The PDK used here is ASAP7 with modified .lib files: the timing, capacitance and power values were changed, while the .lef, .gds and wire RC files are unchanged. All results below are for the modified .lib, and differ from what the original PDK gives.

File: config.mk
export PLATFORM = asap7
export DESIGN_NAME = window_buffer_3x3
export DESIGN_NICKNAME = d
export VERILOG_FILES = /design/src/rtl/window_buffer_3x3.sv
export SDC_FILE = /design/constraint.sdc
export NUM_CORES = 2
export LEC_CHECK = 0
export BUFFER_PORTS_ARGS = -buffer_cell BUFx4_ASAP7_75t_R
export CORE_MARGIN = 3
export CORE_UTILIZATION = 55
export CORNER = WC
export DETAILED_ROUTE_END_ITERATION = 16
export PLACE_DENSITY = 0.76
export REMOVE_ABC_BUFFERS = 1
export SYNTH_ARGS = -nofsm -noshare
export SYNTH_HDL_FRONTEND = slang
export SYNTH_SLANG_ARGS = --single-unit
export WC_NLDM_LIB_FILES = /design/modified/asap7sc7p5t_AO_RVT_SS_nldm_211120.lib /design/modified/asap7sc7p5t_INVBUF_RVT_SS_nldm_220122.lib /design/modified/asap7sc7p5t_OA_RVT_SS_nldm_211120.lib /design/modified/asap7sc7p5t_SIMPLE_RVT_SS_nldm_211120.lib /design/modified/asap7sc7p5t_SEQ_RVT_SS_nldm_220123.lib
File: constraint.sdc
# times in ps, capacitances in fF
create_clock -name clk -period 915 [get_ports clk]
set_input_delay 0 -clock clk [delete_from_list [all_inputs] [get_ports clk]]
set_output_delay 0 -clock clk [all_outputs]
set_load 2 [all_outputs]
File: src/rtl/window_buffer_3x3.sv
// 3x3 sliding-window generator for a raster-order 8-bit grey image.
// Two line buffers hold the previous two rows; the window advances by one
// column on every accepted pixel. win_valid flags windows that lie fully
// inside the image, and frame_done pulses after the last pixel of a frame.
module window_buffer_3x3 #(
  parameter int IMG_WIDTH  = 256,
  parameter int IMG_HEIGHT = 256
) (
  input  logic       clk,
  input  logic       rst_n,
  input  logic [7:0] pix_in,
  input  logic       pix_valid,
  input  logic       sof,
  output logic [7:0] mat00,
  output logic [7:0] mat01,
  output logic [7:0] mat02,
  output logic [7:0] mat10,
  output logic [7:0] mat11,
  output logic [7:0] mat12,
  output logic [7:0] mat20,
  output logic [7:0] mat21,
  output logic [7:0] mat22,
  output logic       win_valid,
  output logic       frame_done
);

  localparam int DATA_W = 8;
  localparam int CW     = $clog2(IMG_WIDTH);
  localparam int RW     = $clog2(IMG_HEIGHT);

  logic [CW-1:0]     col;
  logic [RW-1:0]     row;
  logic [CW-1:0]     cur_col;
  logic [RW-1:0]     cur_row;
  logic              last_col;
  logic              last_row;
  logic [DATA_W-1:0] lb0 [IMG_WIDTH];
  logic [DATA_W-1:0] lb1 [IMG_WIDTH];
  logic [DATA_W-1:0] lb0_rd;
  logic [DATA_W-1:0] lb1_rd;

  // Position of the pixel being accepted: sof forces (0,0) regardless of counters.
  always_comb begin
    cur_col  = col;
    cur_row  = row;
    if (sof) begin
      cur_col = '0;
      cur_row = '0;
    end
    last_col = (cur_col == CW'(IMG_WIDTH - 1));
    last_row = (cur_row == RW'(IMG_HEIGHT - 1));
    lb0_rd   = lb0[cur_col];
    lb1_rd   = lb1[cur_col];
  end

  // Raster position counters, advanced only by accepted pixels.
  always_ff @(posedge clk) begin
    if (!rst_n) begin
      col <= '0;
      row <= '0;
    end else if (pix_valid) begin
      if (last_col) begin
        col <= '0;
        row <= last_row ? '0 : cur_row + RW'(1);
      end else begin
        col <= cur_col + CW'(1);
        row <= cur_row;
      end
    end
  end

  // Line buffers: read-before-write, so the window sees the older rows at this column.
  // Contents survive reset; stale data never reaches a flagged window.
  always_ff @(posedge clk) begin
    if (rst_n && pix_valid) begin
      lb1[cur_col] <= lb0_rd;
      lb0[cur_col] <= pix_in;
    end
  end

  // Stage boundary: accepted pixel -> registered 3x3 window (one cycle latency).
  always_ff @(posedge clk) begin
    if (!rst_n) begin
      mat00 <= '0; mat01 <= '0; mat02 <= '0;
      mat10 <= '0; mat11 <= '0; mat12 <= '0;
      mat20 <= '0; mat21 <= '0; mat22 <= '0;
    end else if (pix_valid) begin
      mat00 <= mat01; mat01 <= mat02; mat02 <= lb1_rd;
      mat10 <= mat11; mat11 <= mat12; mat12 <= lb0_rd;
      mat20 <= mat21; mat21 <= mat22; mat22 <= pix_in;
    end
  end

  // Window qualifier and end-of-frame pulse, aligned with the window registers.
  always_ff @(posedge clk) begin
    if (!rst_n) begin
      win_valid  <= 1'b0;
      frame_done <= 1'b0;
    end else begin
      win_valid  <= pix_valid && (cur_row >= RW'(2)) && (cur_col >= CW'(2));
      frame_done <= pix_valid && last_col && last_row;
    end
  end

endmodule
File: asap7_excerpts/config.mk
# Excerpt of asap7/config.mk
# The design's config.mk overrides what is set with ?=.
export DONT_USE_CELLS          = *x1p*_ASAP7* *xp*_ASAP7*
export DONT_USE_CELLS          += SDF* ICG*
export PLACE_DENSITY ?= 0.60
export MIN_ROUTING_LAYER       ?= M2
export MIN_CLK_ROUTING_LAYER   ?= M4
export MAX_ROUTING_LAYER       ?= M7
File: asap7_excerpts/tech.lef
# Excerpt of asap7/lef/asap7_tech_1x_201209.lef
LAYER M2
  TYPE ROUTING ;
  DIRECTION HORIZONTAL ;
  WIDTH 0.018 ;
  PITCH 0.045 0.036 ;
END M2
LAYER M3
  TYPE ROUTING ;
  DIRECTION VERTICAL ;
  PITCH 0.036 ;
  WIDTH 0.018 ;
END M3
LAYER M4
  TYPE ROUTING ;
  DIRECTION HORIZONTAL ;
  PITCH 0.048 ;
  WIDTH 0.024 ;
END M4
LAYER M5
  TYPE ROUTING ;
  DIRECTION VERTICAL ;
  PITCH 0.048 ;
  WIDTH 0.024 ;
END M5
LAYER M6
  TYPE ROUTING ;
  DIRECTION HORIZONTAL ;
  PITCH 0.064 ;
  WIDTH 0.032 ;
END M6
LAYER M7
  TYPE ROUTING ;
  DIRECTION VERTICAL ;
  PITCH 0.064 ;
  WIDTH 0.032 ;
  TYPE ROUTING ;
  DIRECTION VERTICAL ;
END M7
# Excerpt of asap7/lef/asap7sc7p5t_28_R_1x_220121a.lef
SITE asap7sc7p5t
  CLASS CORE ;
  SIZE 0.054 BY 0.270 ;
END asap7sc7p5t
File: asap7_excerpts/setRC.tcl
# Excerpt of asap7/setRC.tcl
# kohm/um and fF/um, for estimates until the routed wires are extracted.
set_layer_rc -layer M2 -resistance 4.62311E-02 -capacitance 1.84542E-01
set_layer_rc -layer M3 -resistance 3.63251E-02 -capacitance 1.53955E-01
set_layer_rc -layer M4 -resistance 2.03083E-02 -capacitance 1.89434E-01
set_layer_rc -layer M5 -resistance 1.93005E-02 -capacitance 1.71593E-01
set_layer_rc -layer M6 -resistance 1.18619E-02 -capacitance 1.76146E-01
set_layer_rc -layer M7 -resistance 1.25311E-02 -capacitance 1.47030E-01
set_wire_rc -signal -resistance 3.23151E-02 -capacitance 1.73323E-01
set_wire_rc -clock -resistance 5.13971E-02 -capacitance 1.44549E-01
File: asap7_excerpts/modified/cells.lib
/* Modified .lib (not the original ASAP7 values) */
/* Excerpt of the modified library that the flow read. Cells: for some kinds of gate, the type with
   the most instances after synthesis. It also covers part of the worst setup path after layout.
   Some of that path's arcs have their delay table, with only the index points near the path's slews
   and loads. Of an arc's conditions, only those that set its delay on the path are kept. Further
   tables are examples, with their first few index points only. Units and nominal conditions, the
   same in each file, are given once. Everything else is left out. */
/* /design/modified/asap7sc7p5t_AO_RVT_SS_nldm_211120.lib (modified) */
library (asap7sc7p5t_AO_RVT_SS_nldm_211120) {
  delay_model : table_lookup;
  capacitive_load_unit (1,ff);
  leakage_power_unit : "1pW";
  time_unit : "1ps";
  voltage_unit : "1V";
  nom_voltage : 0.63;
  lu_table_template (delay_template_7x7_x1) {
    variable_1 : input_net_transition;
    variable_2 : total_output_net_capacitance;
  }
  cell (AO21x1_ASAP7_75t_R) {
    area : 0.08748;
    leakage_power () {
      value : 1148.81;
    }
    pin (Y) {
      direction : output;
      function : "(A1 * A2) + (B)";
    }
    pin (A1) {
      direction : input;
      capacitance : 0.663713;
    }
    pin (A2) {
      direction : input;
      capacitance : 0.681445;
    }
    pin (B) {
      direction : input;
      capacitance : 0.682592;
    }
  }
  cell (AOI221x1_ASAP7_75t_R) {
    area : 0.20412;
    pin (Y) {
      direction : output;
      function : "(!A1 * !B1 * !C) + (!A1 * !B2 * !C) + (!A2 * !B1 * !C) + (!A2 * !B2 * !C)";
      timing () {
        related_pin : "A1";
        timing_sense : negative_unate;
        timing_type : combinational;
        when : "(A2 * !B1 * !B2 * !C)";
        cell_fall (delay_template_7x7_x1) {
          index_1 ("40, 80");
          index_2 ("2.88, 5.76");
          values ( \
            "60.8261, 89.8908", \
            "77.2236, 106.555" \
          );
        }
      }
    }
    pin (A1) {
      direction : input;
      capacitance : 1.05894;
    }
    pin (A2) {
      direction : input;
      capacitance : 1.00069;
    }
    pin (B1) {
      direction : input;
      capacitance : 1.06055;
    }
    pin (B2) {
      direction : input;
      capacitance : 1.00908;
    }
    pin (C) {
      direction : input;
      capacitance : 1.05344;
    }
  }
}
/* /design/modified/asap7sc7p5t_INVBUF_RVT_SS_nldm_220122.lib (modified) */
library (asap7sc7p5t_INVBUF_RVT_SS_nldm_211120) {
  lu_table_template (delay_template_7x7_x1) {
    variable_1 : input_net_transition;
    variable_2 : total_output_net_capacitance;
  }
  cell (BUFx2_ASAP7_75t_R) {
    area : 0.0729;
    leakage_power () {
      value : 905.232;
    }
    pin (Y) {
      direction : output;
      function : "A";
    }
    pin (A) {
      direction : input;
      capacitance : 0.52676;
    }
  }
  cell (BUFx6f_ASAP7_75t_R) {
    area : 0.1458;
    pin (Y) {
      direction : output;
      function : "A";
      timing () {
        related_pin : "A";
        timing_sense : positive_unate;
        timing_type : combinational;
        cell_fall (delay_template_7x7_x1) {
          index_1 ("10, 20, 40, 80, 160");
          index_2 ("2.88, 5.76, 11.52, 23.04, 46.08");
          values ( \
            "26.3381, 29.7888, 35.5959, 46.0009, 65.7874", \
            "29.9605, 33.4802, 39.3516, 49.7466, 69.5567", \
            "37.1164, 40.66, 46.5007, 56.8586, 76.6639", \
            "47.6535, 51.4637, 57.6528, 68.2496, 88.0667", \
            "61.5539, 65.7636, 72.383, 83.4055, 103.442" \
          );
        }
      }
    }
    pin (A) {
      direction : input;
      capacitance : 1.16401;
    }
  }
  cell (INVx1_ASAP7_75t_R) {
    area : 0.04374;
    leakage_power () {
      value : 339.436;
    }
    pin (Y) {
      direction : output;
      function : "!A";
      timing () {
        related_pin : "A";
        timing_sense : negative_unate;
        timing_type : combinational;
        cell_rise (delay_template_7x7_x1) {
          index_1 ("5, 10, 20");
          index_2 ("0.72, 1.44, 2.88");
          values ( \
            "12.0226, 17.6942, 28.8932", \
            "14.1637, 19.8744, 31.0862", \
            "18.4041, 24.2348, 35.4719" \
          );
        }
      }
    }
    pin (A) {
      direction : input;
      capacitance : 0.729245;
    }
  }
}
/* /design/modified/asap7sc7p5t_OA_RVT_SS_nldm_211120.lib (modified) */
library (asap7sc7p5t_OA_RVT_SS_nldm_211120) {
  lu_table_template (delay_template_7x7_x1) {
    variable_1 : input_net_transition;
    variable_2 : total_output_net_capacitance;
  }
  power_lut_template (power_template_7x7_x1) {
    variable_1 : input_transition_time;
    variable_2 : total_output_net_capacitance;
  }
  cell (OA21x2_ASAP7_75t_R) {
    area : 0.10206;
    leakage_power () {
      value : 1946.63;
    }
    pin (Y) {
      direction : output;
      function : "(A1 * B) + (A2 * B)";
      internal_power () {
        related_pin : "B";
        when : "(!A1 * A2)";
        rise_power (power_template_7x7_x1) {
          index_1 ("5, 10, 20");
          index_2 ("1.44, 2.88, 5.76");
          values ( \
            "0.155549, 0.162382, 0.168749", \
            "0.153373, 0.159965, 0.166441", \
            "0.149697, 0.155667, 0.162134" \
          );
        }
      }
    }
    pin (A1) {
      direction : input;
      capacitance : 0.497615;
    }
    pin (A2) {
      direction : input;
      capacitance : 0.526636;
    }
    pin (B) {
      direction : input;
      capacitance : 0.51566;
    }
  }
  cell (OA33x2_ASAP7_75t_R) {
    area : 0.1458;
    pin (Y) {
      direction : output;
      function : "(A1 * B1) + (A1 * B2) + (A1 * B3) + (A2 * B1) + (A2 * B2) + (A2 * B3) + (A3 * B1) + (A3 * B2) + (A3 * B3)";
      timing () {
        related_pin : "B3";
        timing_sense : positive_unate;
        timing_type : combinational;
        when : "(A1 * !A2 * !A3 * !B1 * !B2)";
        cell_fall (delay_template_7x7_x1) {
          index_1 ("40, 80, 160, 320");
          index_2 ("5.76, 11.52, 23.04");
          values ( \
            "86.1485, 104.605, 136.334", \
            "97.883, 116.345, 148.1", \
            "116.933, 135.952, 168.105", \
            "143.059, 162.684, 195.258" \
          );
        }
      }
    }
    pin (A1) {
      direction : input;
      capacitance : 0.461206;
    }
    pin (A2) {
      direction : input;
      capacitance : 0.433865;
    }
    pin (A3) {
      direction : input;
      capacitance : 0.49373;
    }
    pin (B1) {
      direction : input;
      capacitance : 0.492114;
    }
    pin (B2) {
      direction : input;
      capacitance : 0.472979;
    }
    pin (B3) {
      direction : input;
      capacitance : 0.526981;
    }
  }
}
/* /design/modified/asap7sc7p5t_SIMPLE_RVT_SS_nldm_211120.lib (modified) */
library (asap7sc7p5t_SIMPLE_RVT_SS_nldm_211120) {
  lu_table_template (delay_template_7x7_x1) {
    variable_1 : input_net_transition;
    variable_2 : total_output_net_capacitance;
  }
  power_lut_template (power_template_7x7_x1) {
    variable_1 : input_transition_time;
    variable_2 : total_output_net_capacitance;
  }
  cell (AND2x2_ASAP7_75t_R) {
    area : 0.08748;
    leakage_power () {
      value : 1174.4;
    }
    pin (Y) {
      direction : output;
      function : "(A * B)";
      timing () {
        related_pin : "A";
        timing_sense : positive_unate;
        timing_type : combinational;
        cell_rise (delay_template_7x7_x1) {
          index_1 ("5, 10, 20");
          index_2 ("1.44, 2.88, 5.76");
          values ( \
            "32.0147, 38.434, 49.7403", \
            "33.628, 40.0441, 51.3584", \
            "36.5918, 42.9879, 54.2986" \
          );
        }
      }
    }
    pin (A) {
      direction : input;
      capacitance : 0.501196;
    }
    pin (B) {
      direction : input;
      capacitance : 0.549235;
    }
  }
  cell (NAND2x1_ASAP7_75t_R) {
    area : 0.08748;
    leakage_power () {
      value : 662.935;
    }
    pin (Y) {
      direction : output;
      function : "(!A) + (!B)";
      timing () {
        related_pin : "A";
        timing_sense : negative_unate;
        timing_type : combinational;
        cell_rise (delay_template_7x7_x1) {
          index_1 ("5, 10");
          index_2 ("0.72, 1.44, 2.88");
          values ( \
            "22.3424, 29.4268, 43.2973", \
            "24.7965, 31.9418, 45.8698" \
          );
        }
      }
      internal_power () {
        related_pin : "B";
        rise_power (power_template_7x7_x1) {
          index_1 ("5, 10");
          index_2 ("0.72, 1.44");
          values ( \
            "0.116125, 0.119758", \
            "0.111356, 0.115904" \
          );
        }
      }
    }
    pin (A) {
      direction : input;
      capacitance : 1.05438;
    }
    pin (B) {
      direction : input;
      capacitance : 1.05387;
    }
  }
  cell (NOR2x1_ASAP7_75t_R) {
    area : 0.08748;
    leakage_power () {
      value : 1014.4;
    }
    pin (Y) {
      direction : output;
      function : "(!A * !B)";
    }
    pin (A) {
      direction : input;
      capacitance : 1.01542;
    }
    pin (B) {
      direction : input;
      capacitance : 1.03211;
    }
  }
  cell (NOR2x2_ASAP7_75t_R) {
    area : 0.1458;
    pin (Y) {
      direction : output;
      function : "(!A * !B)";
      timing () {
        related_pin : "A";
        timing_sense : negative_unate;
        timing_type : combinational;
        cell_rise (delay_template_7x7_x1) {
          index_1 ("40, 80, 160, 320");
          index_2 ("5.76, 11.52");
          values ( \
            "72.9318, 108.768", \
            "88.8443, 128.77", \
            "109.117, 158.313", \
            "133.208, 197.03" \
          );
        }
      }
    }
    pin (A) {
      direction : input;
      capacitance : 1.95494;
    }
    pin (B) {
      direction : input;
      capacitance : 2.0814;
    }
  }
  cell (OR3x1_ASAP7_75t_R) {
    area : 0.08748;
    leakage_power () {
      value : 901.305;
    }
    pin (Y) {
      direction : output;
      function : "(A) + (B) + (C)";
    }
    pin (A) {
      direction : input;
      capacitance : 0.730408;
    }
    pin (B) {
      direction : input;
      capacitance : 0.679501;
    }
    pin (C) {
      direction : input;
      capacitance : 0.680194;
    }
  }
  cell (OR5x1_ASAP7_75t_R) {
    area : 0.11664;
    pin (Y) {
      direction : output;
      function : "(A) + (B) + (C) + (D) + (E)";
      timing () {
        related_pin : "E";
        timing_sense : positive_unate;
        timing_type : combinational;
        cell_fall (delay_template_7x7_x1) {
          index_1 ("5, 10, 20, 40");
          index_2 ("0.72, 1.44");
          values ( \
            "74.1712, 81.6166", \
            "75.3921, 82.8407", \
            "77.3991, 84.8344", \
            "80.6365, 88.068" \
          );
        }
      }
    }
    pin (A) {
      direction : input;
      capacitance : 0.642467;
    }
    pin (B) {
      direction : input;
      capacitance : 0.578203;
    }
    pin (C) {
      direction : input;
      capacitance : 0.576148;
    }
    pin (D) {
      direction : input;
      capacitance : 0.57785;
    }
    pin (E) {
      direction : input;
      capacitance : 0.627321;
    }
  }
  cell (XNOR2x2_ASAP7_75t_R) {
    area : 0.16038;
    leakage_power () {
      value : 1574.38;
    }
    pin (Y) {
      direction : output;
      function : "(A * B) + (!A * !B)";
      timing () {
        related_pin : "A";
        timing_sense : positive_unate;
        timing_type : combinational;
        when : "B";
        cell_rise (delay_template_7x7_x1) {
          index_1 ("5, 10");
          index_2 ("1.44, 2.88");
          values ( \
            "63.485, 75.2012", \
            "66.1197, 77.84" \
          );
        }
      }
    }
    pin (A) {
      direction : input;
      capacitance : 1.236;
    }
    pin (B) {
      direction : input;
      capacitance : 1.17654;
    }
  }
}
/* /design/modified/asap7sc7p5t_SEQ_RVT_SS_nldm_220123.lib (modified) */
library (asap7sc7p5t_SEQ_RVT_SS_nldm_220123) {
  lu_table_template (delay_template_7x7) {
    variable_1 : input_net_transition;
    variable_2 : total_output_net_capacitance;
  }
  power_lut_template (passive_power_template_7x1) {
    variable_1 : input_transition_time;
  }
  cell (DFFHQNx1_ASAP7_75t_R) {
    area : 0.2916;
    leakage_power () {
      value : 2235.25;
    }
    pin (QN) {
      direction : output;
      function : "IQN";
    }
    pin (CLK) {
      direction : input;
      capacitance : 0.522566;
      internal_power () {
        when : "(!D * !QN)";
        fall_power (passive_power_template_7x1) {
          index_1 ("5, 10");
          values ( \
            "0.32945, 0.327915" \
          );
        }
      }
    }
    pin (D) {
      direction : input;
      capacitance : 0.613929;
    }
    ff (IQN,IQNN) {
      clocked_on : "CLK";
      next_state : "!D";
    }
  }
  cell (DFFHQNx3_ASAP7_75t_R) {
    area : 0.32076;
    pin (QN) {
      direction : output;
      function : "IQN";
      timing () {
        related_pin : "CLK";
        timing_sense : non_unate;
        timing_type : rising_edge;
        cell_fall (delay_template_7x7) {
          index_1 ("20, 40");
          index_2 ("2.88, 5.76, 11.52, 23.04");
          values ( \
            "152.522, 169.08, 193.729, 229.727", \
            "161.765, 178.308, 202.951, 238.96" \
          );
        }
      }
    }
    pin (CLK) {
      direction : input;
      capacitance : 0.523545;
    }
    pin (D) {
      direction : input;
      capacitance : 0.614297;
    }
    ff (IQN,IQNN) {
      clocked_on : "CLK";
      next_state : "!D";
    }
  }
}
Results with the modified .lib:
[The excerpt's cells in the synthesized netlist]
Cells by type
  DFFHQNx1: number 4186, total area 1220.638 µm²
  NAND2x1: number 3877, total area 339.160 µm²
  OA21x2: number 3727, total area 380.378 µm²
  AO21x1: number 2269, total area 198.492 µm²
  BUFx2: number 2091, total area 152.434 µm²
  INVx1: number 1040, total area 45.490 µm²
  NOR2x1: number 927, total area 81.094 µm²
  AND2x2: number 639, total area 55.900 µm²
  OR3x1: number 300, total area 26.244 µm²
  OA33x2: number 70, total area 10.206 µm²
  AOI221x1: number 50, total area 10.206 µm²
  OR5x1: number 47, total area 5.482 µm²
  BUFx6f: number 6, total area 0.875 µm²
  NOR2x2: number 4, total area 0.583 µm²
  XNOR2x2: number 2, total area 0.321 µm²
  types not in the excerpt (26): number 2814, total area 331.141 µm²
  total: number 22049, total area 2858.642 µm²

[Slew, load and delay along the final worst setup path]
With extracted wires. A load is pins plus wire; the timer also models wire resistance, so a delay can differ from the table's value at that load.
Start of the path
  path type: reg-to-reg
  launch clock arrival: 196.7 ps
Arc by arc
  DFFHQNx3: timing arc CLK->QN, edges rise->fall, wire delay to the input 0.0 ps, slew at the input 25.4 ps, fanout 5, load 6.05 fF, arc delay 172.6 ps
  NOR2x2: timing arc A->Y, edges fall->rise, wire delay to the input 0.7 ps, slew at the input 87.3 ps, fanout 5, load 8.68 fF, arc delay 110.7 ps
  BUFx5: timing arc A->Y, edges rise->rise, wire delay to the input 2.0 ps, slew at the input 156.9 ps, fanout 18, load 19.91 fF, arc delay 87.1 ps
  OA21x2: timing arc B->Y, edges rise->rise, wire delay to the input 25.5 ps, slew at the input 111.1 ps, fanout 1, load 0.78 fF, arc delay 52.3 ps
  AO221x1: timing arc A1->Y, edges rise->rise, wire delay to the input 0.1 ps, slew at the input 23.3 ps, fanout 1, load 3.32 fF, arc delay 71.3 ps
  AOI221x1: timing arc A1->Y, edges rise->fall, wire delay to the input 1.3 ps, slew at the input 66.7 ps, fanout 1, load 5.68 fF, arc delay 98.9 ps
  OA33x2: timing arc B3->Y, edges fall->fall, wire delay to the input 3.6 ps, slew at the input 151.4 ps, fanout 2, load 6.09 fF, arc delay 114.6 ps
  BUFx6f: timing arc A->Y, edges fall->fall, wire delay to the input 4.0 ps, slew at the input 59.1 ps, fanout 1, load 4.16 fF, arc delay 43.0 ps
  OR5x1: timing arc E->Y, edges fall->fall, wire delay to the input 2.6 ps, slew at the input 19.6 ps, fanout 1, load 1.31 fF, arc delay 83.3 ps
  BUFx6f: timing arc A->Y, edges fall->fall, wire delay to the input 0.1 ps, slew at the input 34.6 ps, fanout 8, load 24.01 fF, arc delay 48.9 ps
  BUFx6f: timing arc A->Y, edges fall->fall, wire delay to the input 13.7 ps, slew at the input 69.0 ps, fanout 16, load 13.86 fF, arc delay 55.0 ps
  OA21x2: timing arc A1->Y, edges fall->fall, wire delay to the input 5.8 ps, slew at the input 39.6 ps, fanout 1, load 0.79 fF, arc delay 43.8 ps
End of the path
  arrival: 1237.7 ps
  data required time: 1100.6 ps
  path slack: -137.1 ps

Results with the modified .lib:
==> results.json <==
{
  "outcome": "complete, but fails checks",
  "violations": "negative setup slack",
  "wl_m3_um": 37600,
  "cts_max_level": 4,
  "cts_tree": "built",
  "grt_max_degree": 98,
  "path_clk_slew_ps": 27,
  "fin_tns_setup_ps": -193753,
  "clockRootBuffer": "BUFx16f",
  "ant_nets": 0,
  "ys_seq_area_share_pct": 42.7,
  "place_ws_ps": -157,
  "cp_slowest_cell": "DFFHQNx3",
  "wl_m2_um": 25700,
  "cts_made_buffers": 233,
  "dpl.hpwl_um": 52300,
  "critPathKind": "register to register",
  "synth-simple-area-share_pct": 19.3,
  "wl_um": 78500,
  "track_usage_pct": 14.6,
  "crit_chain": "NOR2x2 -> BUFx5 -> OA21x2 -> AO221x1 -> AOI221x1 -> OA33x2 -> BUFx6f -> OR5x1 -> BUFx6f -> BUFx6f -> OA21x2",
  "nFillCells": 25322,
  "ys_warn_count": 1,
  "ios": 86,
  "critPathBufInv": 4,
  "setup_violations": 2679,
  "max-vdd-ir-drop_v": 0.00241,
  "die_w_um": 78.1,
  "synth.avg_cell_area_sq_um": 0.130,
  "synth_fa_ha_area_share_pct": 0,
  "fin_skew_ps": 35.1,
  "slew_headroom_pct": 2.96,
  "arrival_ps": 1238,
  "netlist_area_sq_mm": 0.00286,
  "final_core_utilization_pct": 58.5,
  "synth_xor_area_share_pct": 0.0112,
  "hold_violations": 0,
  "syn_to_final_growth_pct": 5.93,
  "dieArea_sq_mm": 0.00610,
  "die_y_um": 78.1,
  "grt_pass1_wl_um": 111000,
  "grt_pass1_vias": 174162,
  "p_leak_uw": 30.6,
  "synth_comb_area_leader": "compound AO/OA/AOI/OAI gates",
  "start_kind": "register",
  "rows": 266,
  "timing.final.crit_period_ps": 1052,
  "synth_compound_area_share_pct": 30.5,
  "synth_ff_type": "DFFHQNx1",
  "globalplace.congestion": 0.627,
  "clk_path_buf_depth": 4,
  "dr_total_vias": 207880,
  "routed_via_density": 9.12,
  "drt_iter0_markers": 5317,
  "start_util_pct": 55.3,
  "tightestPinTransition_ps": 311,
  "synth_seq_cells": 4186,
  "syn-instance-count": 22049,
  "drive_above_1_share_pct": 36.4,
  "fmax_mhz": 951,
  "critPathMaxStageDelay_ps": 173,
  "clock-sinks": 4186,
  "overflow": 0,
  "wl_m4_um": 12800,
  "worstPathRequired_ps": 1101,
  "layout_setup_ws_ps": -137,
  "rsz0062_at_grt": "yes",
  "drv_cap": 0,
  "cellPowerDensity_mw_per_mm2": 2680,
  "core_sq_mm": 0.00517,
  "firstDrtPassIters": 7,
  "fin_crit_sh_pct": 115,
  "timing.critical_path.mode_cell": "BUFx6f",
  "hp-class": "input port to register",
  "wire_per_inst_um": 3.44,
  "drc": 0,
  "critPathMaxFanout": 18,
  "synthArstFlopShare_pct": 0,
  "synth_cell_types": 41,
  "clk_latency_ps": 211,
  "num-nets-final": 21799,
  "diodes": 0,
  "crit_family": "compound AO/OA/AOI/OAI gates",
  "slew_viol_final": 0,
  "port_buffers": 85,
  "worstSetupEndpointType": "register"
}
[worst register-to-register path: stages, from the launching register on]
cell and delay (ps):
DFFHQNx3 173, NOR2x2 111, BUFx5 89, OA21x2 78
AO221x1 71, AOI221x1 100, OA33x2 118, BUFx6f 47
OR5x1 86, BUFx6f 49, BUFx6f 69, OA21x2 50
[where the power goes]
group	switching, uW	total, uW	internal (uW)
registers	26.1	3180	3140
clock network	1730	4230	2490
logic	426	711	265
total	2190	8110	5900
[registers in the layout, indices dropped and copies added, names as in the netlist]
signal / cells
win_valid: 1
mat01: 8
frame_done: 1
mat22: 8
col: 8
row: 8
mat11: 8
lb0: 2048
mat21: 8
mat02: 8
mat12: 8
lb1: 2048
mat10: 8
mat20: 8
mat00: 8
[cell type report]
| type | count | area (sq um) | share of cell area (%) |
|---|---|---|---|
| clock buffer | 315 | 109 | 3.61 |
| inverter | 1040 | 45.7 | 1.51 |
| timing repair buffer | 1769 | 193 | 6.37 |
| multi-input combinational | 14557 | 1420 | 47.0 |
| clock inverter | 120 | 12.1 | 0.400 |
| sequential | 4186 | 1220 | 40.3 |
| tap | 800 | 23.3 | 0.770 |
[worst paths after layout]
path	start	depth (start not counted)	to	slack [ps]
worst min-delay path	pix_in[2]	6	lb0[137][2]	26
worst max register to register	col[2]	11	lb1[76][2]	-137
worst min register to register	lb0[63][7]	1	lb0[63][7]	118
worst max-delay path	col[2]	11	lb1[76][2]	-137
[repair_timing]
item / in CTS / in global routing
gates cloned: 0 / 5
pin swaps: 14 / 9
hold buffers: 59 / 0
endpoints found under the setup margin: 2431 / 2978
setup buffers: 4 / 13
endpoints found under the hold margin: 1583 / 0
[stage by stage]
stage	hold WS (ps)	total power [uW]	instance area [sq um]	std cells
floorplan	1.41	3820	2690	19783
global placement	73.8	3960	2890	22271
detailed placement	76.0	3960	2890	22271
CTS	0.176	8080	3020	22769
global route	21.4	8240	3030	22787
finish	25.6	8110	3030	22787
[cells in the final DEF, fill, tap and decap left out, types with 89 or more instances in the layout]
cell	n
DFFHQNx1	4182
NAND2x1	3877
OA21x2	3727
AO21x1	2266
OA211x2	1072
INVx1	1035
NOR2x1	925
BUFx2	776
AND2x2	638
BUFx6f	461
OR3x1	300
AND3x1	273
BUFx3	240
OAI21x1	239
AOI21x1	229
BUFx24	223
AO221x1	198
AO32x1	189
OR2x2	126
BUFx5	104
AOI211x1	89
[synthesized netlist by cell type, types with 200 or more instances]
cell type	instances	area share, %
OA21x2	3727	13
AOI21x1	229	0.93
BUFx2	2091	5.3
AO221x1	200	1.0
AND2x2	639	2.0
AND3x1	273	0.84
OAI21x1	239	0.98
AO21x1	2269	6.9
INVx1	1040	1.6
OA211x2	1072	4.4
OR3x1	300	0.92
NOR2x1	927	2.8
DFFHQNx1	4186	43
NAND2x1	3877	12
[layer usage]
layer / GRT usage [%] / share of wire (%) / vias up
M7: 0 / 0.011 / -
M6: 0 / 0.040 / 4
M5: 2.63 / 2.9 / 37
M4: 4.82 / 16 / 1268
M3: 29.7 / 48 / 16549
M2: 33.6 / 33 / 115834
M1: - / - / 74188
[cells by family after synthesis]
| logic type | after synthesis |
|---|---|
| flops | 4186 |
| compound gates | 8295 |
| buf+inv | 3306 |
| simple gates | 6260 |
| xor+xnor | 2 |
(Power assumes the default switching activity.)
